<file path="src/rtl/vedic_pkg.sv">
// Shared definitions for the pipelined Vedic multiplier: pipeline depth,
// per-stage control record and the elaboration-time width check.
package vedic_pkg;

    localparam int VEDIC_LATENCY = 3;

    // Control part of every pipeline stage record; data fields depend on
    // WIDTH and are declared alongside this in the top level.
    typedef struct packed {
        logic valid;
        logic sign;
    } stage_ctrl_t;

    function automatic bit is_pow2(input int unsigned v);
        return (v != 0) && ((v & (v - 1)) == 0);
    endfunction

endpackage

</file>
<file path="src/rtl/vedic_mult_core.sv">
// Purely combinational recursive Urdhva-Tiryagbhyam W x W multiplier.
// Splits into four half-width products down to a 2x2 bit-level leaf.
module vedic_mult_core #(
    parameter int W = 8
) (
    input  logic [W-1:0]   x,
    input  logic [W-1:0]   y,
    output logic [2*W-1:0] p
);

    if (W == 2) begin : g_leaf
        logic c;
        assign p[0] = x[0] & y[0];
        assign p[1] = (x[1] & y[0]) ^ (x[0] & y[1]);
        assign c    = (x[1] & y[0]) & (x[0] & y[1]);
        assign p[2] = (x[1] & y[1]) ^ c;
        assign p[3] = (x[1] & y[1]) & c;
    end else begin : g_rec
        localparam int H = W / 2;
        logic [W-1:0] hh, hl, lh, ll;

        vedic_mult_core #(.W(H)) u_hh (.x(x[W-1:H]), .y(y[W-1:H]), .p(hh));
        vedic_mult_core #(.W(H)) u_hl (.x(x[W-1:H]), .y(y[H-1:0]), .p(hl));
        vedic_mult_core #(.W(H)) u_lh (.x(x[H-1:0]), .y(y[W-1:H]), .p(lh));
        vedic_mult_core #(.W(H)) u_ll (.x(x[H-1:0]), .y(y[H-1:0]), .p(ll));

        // {hh, ll} is hh << W plus ll, since ll never exceeds W bits.
        assign p = {hh, ll}
                 + ({{W{1'b0}}, hl} << H)
                 + ({{W{1'b0}}, lh} << H);
    end

endmodule

</file>
<file path="src/rtl/vedic_mult_pipe.sv">
// Three-stage pipelined Vedic multiplier with valid/ready flow control and
// per-beat signed/unsigned mode (sign-magnitude through the core).
module vedic_mult_pipe
    import vedic_pkg::*;
#(
    parameter int WIDTH     = 16,
    parameter bit SIGNED_EN = 1'b1
) (
    input  logic               clk,
    input  logic               rst,
    input  logic               in_valid,
    output logic               in_ready,
    input  logic [WIDTH-1:0]   a,
    input  logic [WIDTH-1:0]   b,
    input  logic               is_signed,
    output logic               out_valid,
    input  logic               out_ready,
    output logic [2*WIDTH-1:0] result
);

    localparam int HALF = WIDTH / 2;

    if (!is_pow2(WIDTH) || WIDTH < 4) begin : g_bad_width
        $error("vedic_mult_pipe: WIDTH must be a power of two >= 4");
    end

    typedef struct packed {
        stage_ctrl_t      ctrl;
        logic [WIDTH-1:0] mag_a;
        logic [WIDTH-1:0] mag_b;
    } s0_t;

    typedef struct packed {
        stage_ctrl_t      ctrl;
        logic [WIDTH-1:0] hh;
        logic [WIDTH-1:0] hl;
        logic [WIDTH-1:0] lh;
        logic [WIDTH-1:0] ll;
    } s1_t;

    typedef struct packed {
        stage_ctrl_t        ctrl;
        logic [2*WIDTH-1:0] prod;
    } s2_t;

    s0_t s0, s0_next;
    s1_t s1, s1_next;
    s2_t s2, s2_next;

    logic               advance;
    logic               signed_beat;
    logic [2*WIDTH-1:0] sum;
    logic [WIDTH-1:0]   hh_w, hl_w, lh_w, ll_w;

    // One stall signal for the whole pipe: nothing moves unless S2 can empty.
    assign advance   = !s2.ctrl.valid || out_ready;
    assign in_ready  = advance;
    assign out_valid = s2.ctrl.valid;
    assign result    = s2.prod;

    // Magnitude of the most negative value wraps back to itself, which as
    // an unsigned WIDTH-bit number is exactly 2^(WIDTH-1).
    always_comb begin
        // NOTE: every always_comb output gets a value on every path; here
        // each field is assigned unconditionally, so no latch can form.
        signed_beat        = SIGNED_EN && is_signed;
        s0_next.ctrl.valid = in_valid;
        s0_next.ctrl.sign  = signed_beat && (a[WIDTH-1] ^ b[WIDTH-1]);
        s0_next.mag_a      = (signed_beat && a[WIDTH-1]) ? -a : a;
        s0_next.mag_b      = (signed_beat && b[WIDTH-1]) ? -b : b;
    end

    vedic_mult_core #(.W(HALF)) u_hh (.x(s0.mag_a[WIDTH-1:HALF]), .y(s0.mag_b[WIDTH-1:HALF]), .p(hh_w));
    vedic_mult_core #(.W(HALF)) u_hl (.x(s0.mag_a[WIDTH-1:HALF]), .y(s0.mag_b[HALF-1:0]),     .p(hl_w));
    vedic_mult_core #(.W(HALF)) u_lh (.x(s0.mag_a[HALF-1:0]),     .y(s0.mag_b[WIDTH-1:HALF]), .p(lh_w));
    vedic_mult_core #(.W(HALF)) u_ll (.x(s0.mag_a[HALF-1:0]),     .y(s0.mag_b[HALF-1:0]),     .p(ll_w));

    always_comb begin
        s1_next.ctrl = s0.ctrl;
        s1_next.hh   = hh_w;
        s1_next.hl   = hl_w;
        s1_next.lh   = lh_w;
        s1_next.ll   = ll_w;
    end

    // A zero magnitude negates to zero, so a negative zero cannot appear.
    always_comb begin
        sum = {s1.hh, s1.ll}
            + ({{WIDTH{1'b0}}, s1.hl} << HALF)
            + ({{WIDTH{1'b0}}, s1.lh} << HALF);
        s2_next.ctrl = s1.ctrl;
        s2_next.prod = s1.ctrl.sign ? -sum : sum;
    end

    // NOTE: data fields are reset along with the valid bits because result
    // must read zero out of reset; these are plain flops, not a memory.
    always_ff @(posedge clk) begin
        // NOTE: non-blocking assignments keep all three stages sampling the
        // pre-edge values, which is what makes this a pipeline.
        if (rst) begin
            s0 <= '0;
            s1 <= '0;
            s2 <= '0;
        end else if (advance) begin
            s0 <= s0_next;
            s1 <= s1_next;
            s2 <= s2_next;
        end
    end

endmodule

</file>
<file path="config.mk">
export PLATFORM = ihp-sg13g2
export DESIGN_NAME = vedic_mult_pipe
export DESIGN_NICKNAME = d
export VERILOG_FILES = /design/src/rtl/vedic_pkg.sv /design/src/rtl/vedic_mult_core.sv /design/src/rtl/vedic_mult_pipe.sv
export SDC_FILE = /design/constraint.sdc
export NUM_CORES = 1
export LEC_CHECK = 0
export BUFFER_PORTS_ARGS = -buffer_cell sg13g2_buf_1
export CELL_PAD_IN_SITES_DETAIL_PLACEMENT = 1
export CELL_PAD_IN_SITES_GLOBAL_PLACEMENT = 1
export CORE_MARGIN = 20
export CORE_UTILIZATION = 50
export CTS_CLUSTER_SIZE = 6
export DETAILED_ROUTE_END_ITERATION = 10
export PLACE_DENSITY_LB_ADDON = 0.3
export SETUP_SLACK_MARGIN = 0.3
export SLEW_MARGIN = 15
export SYNTH_ARGS = -nofsm -noshare
export SYNTH_HDL_FRONTEND = slang
export SYNTH_SLANG_ARGS = --single-unit
</file>
<file path="constraint.sdc">
create_clock -name clk -period 3.4 [get_ports clk]
set_input_delay 0.68 -clock clk [delete_from_list [all_inputs] [get_ports clk]]
set_output_delay 0.68 -clock clk [all_outputs]
set_load 0.02 [all_outputs]
</file>
== Yosys cells after proc, flatten, opt, wreduce, memory -nomap -nowiden ==
Cells that the tools add are included.

* Output and inout port bits: 34
* Bits in registers: 133
* Input bits: 37

* Reduce and logical (&&, ||, !) cells: 5
* Add/subtract/negate cells: 45
* Bitwise logic cells: 513
* Multiplexer cells: 3

{| class="wikitable"
|+ Operator list
! cell !! count
|-
| 1-bit bitwise AND || 384
|-
| 8-bit by 6-bit adder with 8-bit output || 32
|-
| 1-bit bitwise XOR || 129
|-
| 16-bit by 12-bit adder with 16-bit output || 8
|-
| 32-bit by 24-bit adder with 32-bit output || 2
|-
| 16-bit two-way mux || 2
|-
| 32-bit two-way mux || 1
|-
| 16-bit negator || 2
|-
| 32-bit negator || 1
|-
| 1-bit logical AND || 3
|-
| 1-bit logical NOT || 1
|-
| 1-bit logical OR || 1
|}

== Longest topological paths before layout ==
Gate-level depths: netlist of run 1.

* Word-level depth: 7
* Depth in mapped cells: 25
* Depth with buffers taken out: 17

== By module ==
Synthesis of run 1 repeated with hierarchy kept, for this count alone.

* Cells, all modules: 3286
* Area, all modules: 37971.2 sq um

{| class="wikitable"
|+ By module, submodules not included
! module !! cells an instance !! area each (sq um) !! instances
|-
| vedic_mult_pipe || 1194 || 16519.5 || 1
|-
| vedic_mult_core (u_hh.g_rec.u_hh ...) || 56 || 605.9 || 16
|-
| vedic_mult_core (u_hh ...) || 187 || 1865.1 || 4
|-
| vedic_mult_core (u_hh.g_rec.u_hh.g_rec.u_hh ...) || 7 || 67.1 || 64
|}

== Worst setup path before layout of run 1 ==
Ideal clock, no wire load.

* Path type: reg2reg
* From: register s0[2] in the netlist's numbering
* To: register s1[14] in the netlist's numbering
* Period minus slack after synthesis: 2.859 ns
* Data required time: 3.274 ns
* Path slack: 0.541 ns
* Arrival time: 2.733 ns
* Cell stages (with the launch flop): 25
* Path through: dfrbpq_1 buf_16 buf_8 nand4_1 o21ai_1 buf_2 o21ai_1 a221oi_1 buf_2 o21ai_1 and3_1 buf_4 or4_1 buf_8 and4_1 o21ai_1 nand3_1 buf_4 a221oi_1 nor4_1 nor3_2 a21oi_2 a21oi_2 mux2_1 nor3_2

* Longest elaborated chain between the ends: 7
* Elaborated cells on any way between the ends: 30
* Classes of those cells: add/sub (6); bitwise (24)

{| class="wikitable"
|+ Ends and longest elaborated chain
! element !! line !! text
|-
| from (decl) || vedic_mult_pipe.sv:46 || <nowiki>s0_t s0, s0_next;</nowiki>
|-
| from (signal assigned) || vedic_mult_pipe.sv:105 || <nowiki>s0 <= s0_next;</nowiki>
|-
| 1-bit bitwise AND || vedic_mult_core.sv:14, vedic_mult_core.sv:15 ||
|-
| 1-bit bitwise AND || vedic_mult_core.sv:15 || <nowiki>assign c = (x[1] & y[0]) & (x[0] & y[1]);</nowiki>
|-
| 1-bit bitwise XOR / 1-bit bitwise AND (equally long branches) || vedic_mult_core.sv:16, vedic_mult_core.sv:17 ||
|-
| 8-bit by 6-bit adder with 8-bit output || vedic_mult_core.sv:29 || <nowiki>+ ({{W{1'b0}}, hl} << H)</nowiki>
|-
| 8-bit by 6-bit adder with 8-bit output || vedic_mult_core.sv:30 || <nowiki>+ ({{W{1'b0}}, lh} << H);</nowiki>
|-
| 16-bit by 12-bit adder with 16-bit output (*) || vedic_mult_core.sv:29 ||
|-
| 16-bit by 12-bit adder with 16-bit output (*) || vedic_mult_core.sv:30 ||
|-
| to (signal assigned) || vedic_mult_pipe.sv:106 || <nowiki>s1 <= s1_next;</nowiki>
|-
| to (decl) || vedic_mult_pipe.sv:47 || <nowiki>s1_t s1, s1_next;</nowiki>
|}

Every way passes the cells marked *; elsewhere a longest branch is shown, timed or not.
A chain may end at the register's enable or synchronous reset.

== Worst setup path after layout of run 1 ==
* From: register s0[2] in the netlist's numbering
* To: register s1[43] in the netlist's numbering

The elaborated chain is that of the path after synthesis.

==> metrics.md, run 1 <==
| Metric | Value |
|---|---|
| Fin Clk Skew | `0.01763 ns` |
| Initial antenna violation count | `0` |
| ANT nets after route | `0` |
| Crit start category | `flip-flop` |
| Cell count after synthesis | `3302` |
| CTS max path bufs | `3` |
| Critical path endpoint category | `flip-flop` |
| Worst Tran Pin Value | `0.4108 ns` |
| Port Buffers | `70` |
| Outcome | `finished, violations left` |
| Cell taking the most area after synthesis | `dfrbpq_1` |
| Fmax | `298.5 MHz` |
| Worst slew margin | `0.8362` |
| Min-Delay Path Class | `flip-flop to flip-flop` |
| GR Overflow Total | `0` |
| CTS Buf Count | `49` |
| #FFs+latches synth | `133` |
| Most used flip-flop cell after synthesis | `dfrbpq_1` |
| Unrepaired setup endpoints after global routing | `true` |
| Max_cap viols | `0` |
| Net Sw Frac | `0.3326` |
| Sw Pwr | `0.002345 W` |
| H-tree depth | `5` |
| Fillers | `5760` |
| WP data required | `3.65 ns` |
| Root buf cell | `buf_8` |
| Seq/Total Area, Yosys | `0.1731` |
| Setup violators final | `0` |
| Vias in the first global route | `23320` |
| Cell variety after synth | `41` |
| PD cells | `164.4 nW/µm²` |
| Register Area | `6566 µm²` |
| Max IR drop VDD | `9.160 mV` |
| Layout Cells excl Fill | `3808` |
| Final hold vios | `0` |
| Final Max Slew Viols | `0` |
| Drt first pass iters | `5` |
| Placer Congestion | `0.5585` |
| Final Critical Period | `3.350 ns` |
| Clk sink count | `133` |
| Nets@finish | `3842` |
| CTS tree | `done` |
| Post-Synthesis Cell Area | `37640 µm²` |
| Vias | `25960` |
| Main area contributors after synthesis | `dfrbpq_1, xnor2_1, nand2_1` |
| Final worst path period share | `0.9853` |
| Drt wl/cell | `30.81 µm` |
| CP max FO | `8` |
| Die ar. | `98830 µm²` |
| Post-synth top area share | `0.1731` |
| Comb power frac | `0.352` |
| Area of the multi-input gates | `27330 µm²` |
| Drc violations | `0` |
| Clock Power Share | `0.295` |
| Setup CP Type | `flip-flop to flip-flop` |
| Worst R2R Setup Slack | `0.05 ns` |
| Post-DP HPWL | `83.43 mm` |
| Vert. Die Dim | `314.4 µm` |
| Sequential fraction of design power | `0.354` |
| CTS clock-pin slew for the worst setup and hold paths | `0.03 ns` |
| P_int | `0.004702 W` |
| Placed cell count | `3454` |
| Largest net degree at the start of global routing | `17` |
| Antenna Cells | `0` |
| Tapcells | `0` |
| Vias/cell | `6.817` |
| Max-fanout violation count | `1` |
| Share of cells above drive strength 1 | `0.1045` |
| Initial drt markers | `2293` |
| Worst EP arrival | `3.60 ns` |
| Core ar. | `73560 µm²` |
| I/O pins | `71` |
| Power, Total | `0.007048 W` |
| Hold Buf Count CTS | `0` |
| First-pass GRT wire length | `159.7 mm` |
| Clock Latency Late Sink | `0.40 ns` |
| All-Layer GR Usage | `0.1347` |
| Starting Density | `0.5117` |
| Failing checks | `fanout limit` |
| Row cnt | `71` |
| Post-Syn Area per Cell | `11.40 µm²` |
| Ys Warns | `1` |
| Final Routed Wirelength | `117.3 mm` |
| Die width | `314.4 µm` |
| Area Overhead vs Synth | `13.93%` |
| Leakage | `1654 nW` |
logic make-up (layout without fill, tap and decap cells):
kind of cell | after synthesis | after routing | share of synthesized area
other cells | 1 | 133 | 0.0001928
simple gates | 1498 | 1498 | 0.3401
compound gates | 787 | 787 | 0.2102
xor+xnor | 387 | 387 | 0.1493
flops | 133 | 133 | 0.1731
mux | 23 | 23 | 0.01109
buf+inv | 473 | 847 | 0.1161
power groups by stage:
stage	combinational (W)	sequential (W)	clock, W
after global routing	0.00268	0.00251	0.00219
after floorplan	0.00171	0.00244	0
after global placement	0.00203	0.00249	0
final	0.00248	0.00249	0.00208
after CTS	0.00218	0.00249	0.00208
after detailed placement	0.00211	0.00250	0
cells in the final DEF, fill, tap and decap left out, types with 105 or more instances in the layout:
cell type / instances
nand2_1: 418
nor3_1: 127
xnor2_1: 272
nor2_1: 370
buf_1: 559
xor2_1: 115
dfrbpq_1: 105
tiehi: 133
a21oi_1: 270
o21ai_1: 275
routing by layer:
layer | track usage | vias up | routed length (µm)
Metal5 | 0 | - | 150
Metal4 | 0.01260 | 21 | 12430
Metal3 | 0.2070 | 1602 | 47770
Metal2 | 0.3332 | 12330 | 56990
Metal1 | - | 12010 | -
critical path, cell delays in order, from the launching register on:
cell      delay, ns
dfrbpq_2       0.25
buf_4          0.15
and2_1         0.11
nand4_1        0.14
buf_2          0.13
buf_1          0.08
buf_1          0.08
nand2_1        0.08
a21o_1         0.11
a21oi_1        0.11
o21ai_1        0.18
a221oi_1       0.12
buf_2          0.13
or2_1          0.17
a221oi_1       0.20
or4_1          0.18
a21oi_2        0.09
buf_1          0.12
o21ai_1        0.16
nor3_1         0.08
nor4_2         0.23
and3_1         0.18
o21ai_1        0.06
a21oi_1        0.08
worst paths after layout:
| check | startpoint | to | cells past startpoint |
|---|---|---|---|
| min | result[23] | result[23] | 2 |
| min reg2reg | result[23] | result[23] | 2 |
| max reg2reg | s0[2] | s1[43] | 23 |
| max | s0[2] | s1[43] | 23 |
through the flow:
stage / cell area, µm² / TNS (ns) / hold slack (ns) / utilization / setup WS, ns
floorplan: 38600 / 0 / 0.2701 / - / 0.5412
global placement: 37770 / -0.2659 / 0.2758 / 0.5135 / -0.1015
detailed placement: 37770 / -1.293 / 0.2850 / 0.5135 / -0.2549
CTS: 40240 / 0 / 0.2671 / 0.5471 / 0.2912
global route: 42880 / -0.7172 / 0.2907 / 0.5830 / -0.1266
finish: 42880 / 0 / 0.2905 / 0.5830 / 0.05009
cells in the mapped netlist, types with 23 or more instances:
cell and count:
a22oi_1 75, a221oi_1 52, buf_8 36, nor2_1 383, nor4_1 24, nand2_1 441, xor2_1 115, xnor2_1 272
buf_2 80, or2_1 42, nand3_1 81, buf_4 34, a21oi_1 294, a21o_1 78, buf_1 229, and2_1 98
nor2b_1 41, dfrbpq_1 133, mux2_1 23, nand4_1 43, inv_1 88, nor3_1 148, nand2b_1 72, o21ai_1 275
sequential cells by signal, summed over array words and instances, names as in the netlist:
signal,cells
s0,34
s1,66
result,32
out_valid,1
layout make-up:
cell class,instances,area share
inverters,91,0.01210
repair buffers,702,0.1392
tie cells,133,0.02251
flip-flops and latches,133,0.1531
multi-input cells,2695,0.6373
clock buffers,49,0.03508
clock inverters,5,0.0006347
repair_timing:
item	4_1_cts	5_1_grt
pin swaps	65	176
gates cloned	0	0
setup endpoints to repair	31	34
gates resized for setup	78	216
setup buffers	83	217
No activity file was read; power rests on OpenSTA's default activity.
==> inputs of run 2 (changes only) <==
- ABC_AREA: not set -> 1
- CORE_UTILIZATION: 50 -> 53
- clock period: 3.4 -> 3.9 ns (I/O delays scaled with it)
==> metrics.md, run 2 <==
| Metric | Value |
|---|---|
| Max IR drop VDD | `3.108 mV` |
| Routed Metal2 length | `34.24 mm` |
| Core ar. | `50530 µm²` |
| Fin Clk Skew | `0.02661 ns` |
| Max_cap viols | `0` |
| GR Overflow Total | `0` |
| Max-fanout violation count | `1` |
| Final Routed Wirelength | `60.85 mm` |
| First-pass GRT wire length | `97.09 mm` |
| CTS clock-pin slew for the worst setup and hold paths | `0.03 ns` |
| Cells on Worst Hold Path | `2` |
| Outcome | `finished, violations left` |
| Vias | `14380` |
| Reg-to-Reg Start | `s0[17]` |
| Top cells by count, synth | `nand2_1, xor2_1, xnor2_1` |
| Final Critical Period | `3.206 ns` |
| Die ar. | `71380 µm²` |
| Critical Path Stages | `27` |
| Post-Synthesis Cell Area | `27350 µm²` |
| Biggest register | `s1` |
| Worst Tran Pin Value | `0.3314 ns` |
| Drt wl/cell | `24.73 µm` |
| CTS max path bufs | `3` |
| Port Buffers | `70` |
| Post-synthesis xor/xnor area fraction | `0.2685` |
| Vert. Die Dim | `267.2 µm` |
| Root buf cell | `buf_8` |
| Largest net degree at the start of global routing | `17` |
| Crit start category | `flip-flop` |
| Worst r2r dst | `s1[30]` |
| Seq/Total Area, Yosys | `0.2382` |
| Unrepaired setup endpoints after global routing | `false` |
| I/O pins | `71` |
| Cell variety after synth | `35` |
| Commonest non-fill, non-tap cell in the layout | `nand2_1` |
| PD cells | `175.9 nW/µm²` |
| Worst hold endpoint | `s0[33]` |
| Nets@finish | `2494` |
| Setup CP Type | `flip-flop to flip-flop` |
| Starting Density | `0.5413` |
| Die width | `267.2 µm` |
| Clock Latency Late Sink | `0.39 ns` |
| Cell count after synthesis | `2202` |
| Hold_sp | `s0[33]` |
| Ys Warns | `1` |
| All-Layer GR Usage | `0.1113` |
| Post-synth top area share | `0.2382` |
| Post-synthesis compound-gate area fraction | `0.1488` |
| Area Overhead vs Synth | `9.500%` |
| Worst R2R Setup Slack | `0.69 ns` |
| Tapcells | `0` |
| Post-route cell area | `29950 µm²` |
| Min-Delay Path Class | `flip-flop to flip-flop` |
| Max incr delay on CP | `0.28 ns` |
| Critical path endpoint category | `flip-flop` |
| Placer Congestion | `0.5034` |
| #FFs+latches synth | `133` |
| Main area contributors after synthesis | `dfrbpq_1, xor2_1, xnor2_1` |
| Final worst setup slack | `0.6943 ns` |
| Most used flip-flop cell after synthesis | `dfrbpq_1` |
| Pre-CTS setup slack | `0.7617 ns` |
| Crit path top cell by count | `nand2_1` |
| Largest family of logic cells by synthesized area | `simple AND/OR/NAND/NOR gates` |
| Worst slew margin | `0.8678` |
| Simple-Gate Fraction of Synth Area | `0.2742` |
| Failing checks | `fanout limit` |
| Fmax | `311.9 MHz` |
| Row cnt | `59` |
| Power, Total | `0.005267 W` |
| Metal3 WL | `24.74 mm` |
| Vias in the first global route | `14850` |
| Post-CTS setup repair buffer count | `0` |
| Largest register FFs | `66` |
| ANT nets after route | `0` |
| Share of cells above drive strength 1 | `0.05081` |
| Cell taking the most area after synthesis | `dfrbpq_1` |
| Reg2Reg Depth | `27` |
| Slowest library cell on the worst path | `dfrbpq_1` |
| Antenna Cells | `0` |
| Vias/cell | `5.847` |
| Mux cell area share after synthesis | `0` |
| CTS tree | `done` |
| Final hold vios | `0` |
| Final worst path period share | `0.8220` |
| Drc violations | `0` |
| Initial antenna violation count | `0` |
| Fin Setup TNS | `0 ns` |
| Worst path bufs/invs | `1` |
| Final Max Slew Viols | `0` |
| Post-DP HPWL | `48.27 mm` |
| Top-count cell post-synth | `nand2_1` |
| DR top layer | `Metal5` |
| CTS Buf Count | `49` |
| H-tree depth | `5` |
| Drt first pass iters | `4` |
| CP max FO | `8` |
| Leakage | `1139 nW` |
| WP data required | `4.14 ns` |
| Metal4 wire length | `1.857 mm` |
| Worst path top cell family by delay | `simple AND/OR/NAND/NOR gates` |
| Post-Syn Area per Cell | `12.42 µm²` |
| Clk sink count | `133` |
| DP Area | `28410 µm²` |
| Setup violators final | `0` |
| Most frequent cells in the layout | `nand2_1, xor2_1, xnor2_1` |
| Worst EP arrival | `3.45 ns` |
| Initial drt markers | `713` |
-- run 2: worst reg2reg max path, delay by kind of cell (launching register included) --
family / cells / stage delay [ns]
buf+inv: 1 / 0.18
simple gates: 16 / 1.27
xor+xnor: 6 / 0.91
compound gates: 4 / 0.42
flops: 1 / 0.28
-- run 2: area by class of cell --
type	count	area [µm²]
inverters	106	600.6
repair buffers	194	1421
multi-input cells	1840	18920
clock inverters	5	27.22
flip-flops and latches	133	6516
tie cells	133	965.3
clock buffers	49	1504
fillers	3822	20580
-- run 2: per-layer routing --
| layer | up-vias | GRT usage |
|---|---|---|
| Metal3 | 288 | 0.1638 |
| Metal2 | 6551 | 0.2933 |
| Metal4 | 2 | 0.002343 |
| Metal1 | 7543 | - |
| Metal5 | - | 0 |
-- run 2: per-stage QoR --
step                utilization  hold WS [ns]  instances
floorplan                     -        0.2670       2334
global placement         0.5622        0.2791       2406
detailed placement       0.5622        0.2885       2406
CTS                      0.5925        0.2957       2460
global route             0.5927        0.3105       2460
finish                   0.5927        0.2903       2460
-- run 2: worst max path at each step --
stage	start	end	slack (ns)
final	s0[17]	s1[30]	0.69
after floorplan	s1[1]	result[31]	1.25
after detailed placement	s0[17]	s1[30]	0.76
after global placement	s0[24]	s1[62]	0.96
after CTS	s0[17]	s1[30]	0.73
after global routing	s0[27]	s1[62]	0.32
-- run 2: timing repair --
item | CTS | global route
hold buffers | 0 | 0
gates resized for setup | 0 | 6
endpoints found under the setup margin | 0 | 6
-- run 2: logic make-up after synthesis --
logic type | count (synthesis)
and+or+nand+nor | 904
xor gates and xnor gates | 506
AOI/OAI and AO/OA | 430
buffers and inverters | 228
DFF | 133
other | 1
-- run 2: power by group --
part | internal, W | switching (W)
logic | 0.000523 | 0.000781
clock network | 0.00122 | 0.000560
registers | 0.00208 | 0.000101
==> inputs of run 3 (changes only) <==
- CORE_UTILIZATION: 53 -> 45
- clock period: 3.9 -> 2.7 ns (I/O delays scaled with it)
==> metrics.md, run 3 (synthesis results as in run 2) <==
| Metric | Value |
|---|---|
| Outcome | `finished, violations left` |
| Failing checks | `fanout limit, setup timing` |
| CTS clock-pin slew for the worst setup and hold paths | `0.03 ns` |
| Antenna Cells | `0` |
| Leakage | `1277 nW` |
| Metal3 WL | `33.74 mm` |
| Max IR drop VDD | `11.38 mV` |
| Post-route cell area | `36030 µm²` |
| Pre-CTS setup slack | `-0.1685 ns` |
| Clock Latency Late Sink | `0.41 ns` |
| CP max FO | `2` |
| Root buf cell | `buf_8` |
| Worst path bufs/invs | `37` |
| Final Critical Period | `3.300 ns` |
| Vias in the first global route | `17550` |
| Fmax | `303.0 MHz` |
| Slowest library cell on the worst path | `dfrbpq_2` |
| Initial antenna violation count | `0` |
| Register Area | `6565 µm²` |
| Nets@finish | `3126` |
| Vias/cell | `6.371` |
| Setup violators final | `47` |
| Post-DP HPWL | `51.11 mm` |
| Hold Buf Count CTS | `0` |
| Worst Tran Pin Value | `0.3523 ns` |
| Biggest register | `s1` |
| I/O pins | `71` |
| Final worst setup slack | `-0.6003 ns` |
| Max_cap viols | `0` |
| Crit path top cell by count | `buf_1` |
| Area of the multi-input gates | `19560 µm²` |
| Critical path endpoint category | `flip-flop` |
| Drt first pass iters | `5` |
| Clk sink count | `133` |
| Unrepaired setup endpoints after global routing | `true` |
| Min-Delay Path Class | `flip-flop to flip-flop` |
| Final worst path period share | `1.222` |
| DP Area | `30010 µm²` |
| CTS tree | `done` |
| GR Overflow Total | `0` |
| Metal4 wire length | `13.49 mm` |
| Port Buffers | `70` |
| Setup CP Type | `flip-flop to flip-flop` |
| Final Routed Wirelength | `98.11 mm` |
| Initial drt markers | `1578` |
| Placer Congestion | `0.4979` |
| Worst path top cell family by delay | `buffers and inverters` |
| Largest net degree at the start of global routing | `17` |
| WP data required | `2.98 ns` |
| CTS max path bufs | `3` |
| Final Max Slew Viols | `0` |
| Worst slew margin | `0.8595` |
| Most frequent cells in the layout | `buf_1, nand2_1, xor2_1` |
| Final hold vios | `0` |
| Vert. Die Dim | `286.5 µm` |
| Starting Density | `0.4591` |
| Die ar. | `82100 µm²` |
| Max-fanout violation count | `1` |
| Drt wl/cell | `31.72 µm` |
| Commonest non-fill, non-tap cell in the layout | `buf_1` |
| Worst EP arrival | `3.59 ns` |
| Row cnt | `64` |
| First-pass GRT wire length | `120.1 mm` |
| Share of cells above drive strength 1 | `0.1474` |
| Vias | `19710` |
| Crit start category | `flip-flop` |
| Die width | `286.5 µm` |
| Fillers | `4564` |
| H-tree depth | `5` |
| All-Layer GR Usage | `0.1243` |
| PD cells | `241.6 nW/µm²` |
| Fin Clk Skew | `0.03559 ns` |
| Core ar. | `59570 µm²` |
| Max incr delay on CP | `0.22 ns` |
| ANT nets after route | `0` |
| Routed Metal2 length | `50.74 mm` |
| Area Overhead vs Synth | `31.73%` |
| Largest register FFs | `66` |
| CTS Buf Count | `49` |
| Drc violations | `0` |
| Tapcells | `0` |
==> run 3: cell count changes in the layout (fill, tap and decap cells not counted), sizes merged <==
cell  delta
buf    +633
==> run 3: stage by stage <==
| stage | util | hold slack, ns | instances | setup TNS, ns | total power (W) |
|---|---|---|---|---|---|
| 3_5_place_dp | 0.5038 | 0.2856 | 2592 | -1.464 | 0.005180 |
| 6_report | 0.6048 | 0.2890 | 3093 | -17.04 | 0.008704 |
| 2_1_floorplan | - | 0.2670 | 2334 | 0 | 0.004661 |
| 5_1_grt | 0.6048 | 0.3115 | 3093 | -24.25 | 0.009035 |
| 4_1_cts | 0.5788 | 0.2924 | 2966 | -0.1372 | 0.008112 |
| 3_3_place_gp | 0.5038 | 0.2786 | 2592 | -0.03469 | 0.005093 |
==> run 3: final cells by class <==
class                      count  share of cell area
tie                          133             0.02679
inverter                     106             0.01682
clock inverter                 5           0.0007554
sequential                   133              0.1822
timing repair buffer         826              0.1884
clock buffer                  50             0.04195
multi-input combinational   1840              0.5430
==> run 3: power breakdown <==
| part | total, W | switching (W) | internal [W] |
|---|---|---|---|
| clock | 0.00266 | 0.000888 | 0.00177 |
| combinational | 0.00285 | 0.00162 | 0.00123 |
| sequential | 0.00319 | 0.000176 | 0.00302 |
| total | 0.00870 | 0.00268 | 0.00602 |
==> run 3: routing by layer <==
| layer | up-vias | track usage | part of all wire |
|---|---|---|---|
| Metal5 | - | 0 | 0.0014 |
| Metal4 | 22 | 0.01475 | 0.14 |
| Metal3 | 1443 | 0.1682 | 0.34 |
| Metal2 | 9436 | 0.3337 | 0.52 |
| Metal1 | 8804 | - | - |
==> run 3: repair_timing <==
item                       in CTS  in global routing
resized for setup             142                159
pin swaps                     107                137
setup buffers                 319                127
setup endpoints to repair      37                 55
==> run 3: final timing paths <==
check | start | end | slack [ns] | cells past startpoint
max reg2reg | s1[0] | result[3] | -0.60 | 41
min | s0[33] | s0[33] | 0.29 | 2
min reg2reg | s0[33] | s0[33] | 0.29 | 2
max | s1[0] | result[3] | -0.60 | 41
==> run 3: tightest hold or removal path: cells and delay by family, from the launching register on <==
family	cells	cell delay, ns
buf+inv	1	0.03
compound gates	1	0.05
flops	1	0.17
